File: config.mk
export PLATFORM = asap7
export DESIGN_NAME = router_mesh_param
export DESIGN_NICKNAME = d
export VERILOG_FILES = /design/src/rtl/router_mesh_param.sv
export SDC_FILE = /design/constraint.sdc
export NUM_CORES = 2
export LEC_CHECK = 0
export ABC_AREA = 1
export ABC_CLOCK_PERIOD_IN_PS = 1581
export BUFFER_PORTS_ARGS = -buffer_cell BUFx2_ASAP7_75t_R
export CAP_MARGIN = 20
export CELL_PAD_IN_SITES_DETAIL_PLACEMENT = 1
export CELL_PAD_IN_SITES_GLOBAL_PLACEMENT = 1
export CORE_MARGIN = 1.5
export CORE_UTILIZATION = 40
export CORNER = TC
export DETAILED_ROUTE_END_ITERATION = 8
export PLACE_DENSITY = 0.75
export SKIP_CTS_REPAIR_TIMING = 1
export SLEW_MARGIN = 20
export SYNTH_ARGS = -nofsm -noshare
export SYNTH_HDL_FRONTEND = slang
export SYNTH_SLANG_ARGS = --single-unit
export TNS_END_PERCENT = 30
File: constraint.sdc
# times in ps, capacitances in fF
create_clock -name clk -period 1581 [get_ports clk]
set_input_delay 0 -clock clk [delete_from_list [all_inputs] [get_ports clk]]
set_output_delay 0 -clock clk [all_outputs]
set_load 3 [all_outputs]
File: src/rtl/router_mesh_param.sv
// Five-port input-buffered mesh router: XY dimension-order routing, per-output
// round-robin arbitration, registered outputs held while the downstream side is full.
module router_mesh_param #(
   parameter int DATA_WIDTH     = 32,
   parameter int FIFO_DEPTH     = 8,
   parameter int MESH_X         = 4,
   parameter int MESH_Y         = 2,
   parameter int ADDR_W         = 3,
   parameter int ROUTER_ADDRESS = 1
) (
   input  logic                    clk,
   input  logic                    rst,
   input  logic [5*DATA_WIDTH-1:0] in_data,
   input  logic [4:0]              in_valid,
   output logic [4:0]              in_full,
   output logic [5*DATA_WIDTH-1:0] out_data,
   output logic [4:0]              out_valid,
   input  logic [4:0]              out_full,
   output logic [4:0]              overflow_err,
   output logic                    route_err
);
   localparam int NP    = 5;
   localparam int PW    = $clog2(FIFO_DEPTH);
   localparam int NODES = MESH_X * MESH_Y;
   localparam int RX    = ROUTER_ADDRESS % MESH_X;
   localparam int RY    = ROUTER_ADDRESS / MESH_X;
   localparam logic [PW:0] FULL_CNT = (PW+1)'(FIFO_DEPTH);

   logic [DATA_WIDTH-1:0]         r_mem [NP][FIFO_DEPTH];
   logic [PW-1:0]                 r_wr_ptr [NP];
   logic [PW-1:0]                 r_rd_ptr [NP];
   logic [PW:0]                   r_count [NP];
   logic [NP-1:0][DATA_WIDTH-1:0] r_out_data;
   logic [NP-1:0]                 r_out_valid;
   logic [2:0]                    r_ptr [NP];
   logic [NP-1:0]                 r_overflow;
   logic                          r_route_err;

   logic [DATA_WIDTH-1:0] w_head [NP];
   logic [2:0]            w_route [NP];
   logic [2:0]            w_gnt_idx [NP];
   logic [NP-1:0]         w_nonempty, w_full, w_bad, w_push, w_pop, w_load, w_gnt_v;

   // Route compute on each FIFO head: X first, then Y, otherwise eject locally.
   always_comb begin
      int dst, dx, dy;
      for (int p = 0; p < NP; p++) begin
         w_head[p]     = r_mem[p][r_rd_ptr[p]];
         w_nonempty[p] = (r_count[p] != '0);
         w_full[p]     = (r_count[p] == FULL_CNT);
         w_push[p]     = in_valid[p] && !w_full[p];
         dst           = int'(w_head[p][ADDR_W-1:0]);
         dx            = dst % MESH_X;
         dy            = dst / MESH_X;
         w_bad[p]      = w_nonempty[p] && (dst >= NODES);
         if (dx > RX)      w_route[p] = 3'd1;
         else if (dx < RX) w_route[p] = 3'd2;
         else if (dy > RY) w_route[p] = 3'd3;
         else if (dy < RY) w_route[p] = 3'd4;
         else              w_route[p] = 3'd0;
      end
   end

   // Per-output round-robin; search starts just after the last winner.
   always_comb begin
      logic [2:0] idx;
      // NOTE: every combinational output gets a default before any branch so no latch is inferred.
      w_pop = w_bad;
      for (int o = 0; o < NP; o++) begin
         w_load[o]    = !r_out_valid[o] || !out_full[o];
         w_gnt_v[o]   = 1'b0;
         w_gnt_idx[o] = '0;
         for (int k = 1; k <= NP; k++) begin
            idx = 3'((int'(r_ptr[o]) + k) % NP);
            if (w_load[o] && !w_gnt_v[o] && w_nonempty[idx] && !w_bad[idx] &&
                w_route[idx] == 3'(o)) begin
               w_gnt_v[o]   = 1'b1;
               w_gnt_idx[o] = idx;
            end
         end
         if (w_gnt_v[o]) w_pop[w_gnt_idx[o]] = 1'b1;
      end
   end

   // NOTE: FIFO storage has no reset; the pointers and counts alone define what is valid.
   always_ff @(posedge clk) begin
      for (int p = 0; p < NP; p++)
         if (w_push[p]) r_mem[p][r_wr_ptr[p]] <= in_data[p*DATA_WIDTH +: DATA_WIDTH];
   end

   always_ff @(posedge clk or posedge rst) begin
      if (rst) begin
         for (int p = 0; p < NP; p++) begin
            r_wr_ptr[p] <= '0;
            r_rd_ptr[p] <= '0;
            r_count[p]  <= '0;
         end
         r_overflow  <= '0;
         r_route_err <= 1'b0;
      end else begin
         for (int p = 0; p < NP; p++) begin
            if (w_push[p]) r_wr_ptr[p] <= r_wr_ptr[p] + 1'b1;
            if (w_pop[p])  r_rd_ptr[p] <= r_rd_ptr[p] + 1'b1;
            r_count[p] <= r_count[p] + (PW+1)'(w_push[p]) - (PW+1)'(w_pop[p]);
         end
         r_overflow  <= r_overflow | (in_valid & w_full);
         r_route_err <= r_route_err | (|w_bad);
      end
   end

   // Output registers hold while downstream is full and reload on the transfer cycle.
   always_ff @(posedge clk or posedge rst) begin
      if (rst) begin
         r_out_data  <= '0;
         r_out_valid <= '0;
         for (int o = 0; o < NP; o++) r_ptr[o] <= 3'd4;
      end else begin
         for (int o = 0; o < NP; o++) begin
            if (w_gnt_v[o]) begin
               r_out_data[o]  <= w_head[w_gnt_idx[o]];
               r_out_valid[o] <= 1'b1;
               r_ptr[o]       <= w_gnt_idx[o];
            end else if (w_load[o]) begin
               r_out_valid[o] <= 1'b0;
            end
         end
      end
   end

   assign in_full      = w_full;
   assign out_data     = r_out_data;
   assign out_valid    = r_out_valid;
   assign overflow_err = r_overflow;
   assign route_err    = r_route_err;

endmodule

==> metrics.yaml <==
die_area_sq_um: 3080
drive_gt1_share_pct: 23.9
hold_class: "primary input to register"
globalplace.congestion: 0.592
synth_area_sq_um: 1100
crit_top_cell: "NOR2x1"
synth-xor-area-share_pct: 0.802
synth_comb_area_leader: "compound AO/OA/AOI/OAI gates"
synth.avg_cell_area_sq_um: 0.126
ys_top_cells_by_area: "DFFHQNx1 (34%), AO21x1 (15%), NOR2x1 (13%), DFFASRHQNx1 (6.8%), AOI21x1 (4.0%)"
drt-initial-drc-count: 1779
via_per_inst: 7.96
grt_max_degree: 97
path_cells: "BUFx6f > INVx4 > BUFx3 > NOR2x1 > OAI21x1 > AOI21x1 > NOR2x2 > NOR2x1 > NAND2x1 > OA21x2 > OA21x2 > AO21x1 > INVx1 > NAND3x1 > NAND2x2 > BUFx3 > INVx2 > OAI21x1 > NOR2x1 > XNOR2x2 > NAND2x1 > FAx1 > XNOR2x2"
htreeDepth: 3
critPathCaptureType: "register"
cp_slowest_stage_delay_ps: 117
path_class: "register to register"
clock_latency_ps: 113
synth_compound_area_share_pct: 32.5
cp_slowest_cell: "INVx4"
yosys.area_share.simple_pct: 17.7
routed_wirelength_um: 32700
routedWlPerCell_um: 3.11
fin_crit_ps: 1134
relSlewSlack_pct: 12.7
synthTopCellsByCount: "AO21x1 (1934), NOR2x1 (1604), DFFHQNx1 (1280)"
remaining_drc_errors: 0
area_growth_pct: 12.7
cp.arrival_ps: 1219
fp.dieW_um: 55.5
required_ps: 1666
netlist_instances: 8720
firstDrtPassIters: 6
synth-seq-cells: 1479
synth_area_leader_cell: "DFFHQNx1"
synth.most_common_cell: "AO21x1"
seq_area_frac_synth_pct: 40.7
dpl_cell_area_sq_um: 1110
cap_violations: 0
timing.fmax_mhz: 882
antenna_cells: 0
hold_slack_ps: 5.98
numCtsBuffers: 85
initial_core_util_pct: 40.1
ios: 348
clk_path_buf_depth: 3
cts_sinks: 1479
synth_ff_type: "DFFHQNx1"
clkTransAtPathRegs_ps: 17
synth_top_area_share_pct: 33.8
period_share_pct: 71.7
grt.total_usage_pct: 11.9
port_buffers: 312
grt_first_pass_wirelength_um: 45300
final_area_sq_um: 1240
ff2ff_setup_slack_ps: 447
cts_tree: "done"
num-fill-cells: 17400
finalSetupTns_ps: 0
die_h_um: 55.5
synth-adder-area-share_pct: 0.0925
yosysWarningCount: 2
cp_max_fo: 81
core_area_sq_um: 2750
status: "finished, final reports clean"
timing_max_transition_violations_final: 0
worst_slew_pin_slew_ps: 279
yosysUniqueCellTypes: 46
final-hold-violation-count: 0
fin_nets: 10000
setup_viol: 0
overflow: 0
cts_root_buf: "BUFx16f"
worst_clock_skew_ps: 22.1
grt_pass1_vias: 73100
rsz0062_at_grt: "no"
num_vias: 83800
dp_hpwl_um: 21000
rows: 194
async_reset_ff_share_pct: 13.5
postRouteAntennaNets: 0
startpoint_type: "register"
-- routing by layer --
metal	vias up	global-route usage, %	routed length, um
M1	31100	-	-
M2	47300	26.7	11600
M3	4915	24.4	16200
M4	489	3.97	3940
M5	0	3.02	983
M6	0	0	0
M7	-	0	0
-- worst max-delay path: cells and delay by family (launching register included) --
kind	cells	cell delay [ps]
compound gates	6	167
xor+xnor	2	79
fa+ha+maj	1	22
buf+inv	6	423
flops	1	61
simple gates	8	254
-- placed cells by master, fill, tap and decap left out, types with 24 or more instances in the layout --
master,instances
AO21x1,1934
NOR2x1,1604
BUFx2,1365
DFFHQNx1,1280
INVx1,895
OA21x2,401
AOI21x1,381
NAND2x1,239
OAI21x1,233
DFFASRHQNx1,199
TIEHIx1,199
AO221x1,176
OA22x2,98
AO22x1,91
BUFx24,86
BUFx3,86
AND2x2,84
AND3x1,68
AOI221x1,52
XOR2x2,44
NAND3x1,43
AOI22x1,43
TIELOx1,34
NOR2x2,30
OA211x2,26
NOR3x1,24
-- stage by stage --
| step | setup slack, ps | instances | utilization [%] |
|---|---|---|---|
| 2_1_floorplan | 820 | 8951 | - |
| 3_3_place_gp | 441 | 9302 | 40.5 |
| 3_5_place_dp | 434 | 9302 | 40.5 |
| 4_1_cts | 423 | 9455 | 42.2 |
| 5_1_grt | 432 | 10500 | 45.2 |
| 6_report | 447 | 10500 | 45.2 |
-- layout make-up --
class | instances | area, sq um | share of cell area (%)
clock inverters | 22 | 3.03 | 0.244
inverters | 925 | 41.1 | 3.31
clock buffers | 131 | 45.0 | 3.62
flip-flops and latches | 1479 | 449 | 36.1
repair buffers | 1475 | 114 | 9.16
multi-input cells | 5668 | 564 | 45.4
well taps | 584 | 17.0 | 1.37
tie cells | 233 | 10.2 | 0.820
-- path summary, 6_finish.rpt --
kind,cells past startpoint,from,endpoint
setup / recovery,23,r_rd_ptr[9],r_count[14]
min in group asynchronous,9,rst,overflow_err[1]
hold reg to reg,1,out_data[33],out_data[33]
hold / removal,6,in_data[96],r_mem[0][800]
max in group asynchronous,11,rst,r_rd_ptr[1]
setup reg to reg,23,r_rd_ptr[9],r_count[14]
-- logic make-up (layout without fill, tap and decap cells) --
logic type / Yosys count / after routing
xor gates and xnor gates: 55 / 55
buffers and inverters: 1571 / 2553
and+or+nand+nor: 2143 / 2143
other: 2 / 233
AOI/OAI and AO/OA: 3465 / 3465
adders and majority gates: 5 / 5
DFF: 1479 / 1479
-- flip-flops by register name (all words and copies together), names as in the netlist --
register      flops
out_valid         4
r_mem          1280
out_data        128
r_rd_ptr         15
r_ptr            12
overflow_err      5
r_count          20
r_wr_ptr         15
Power is left out: the tool's default activity adds up to more than one toggle a clock period on the data nets, which glitch-free logic cannot reach.
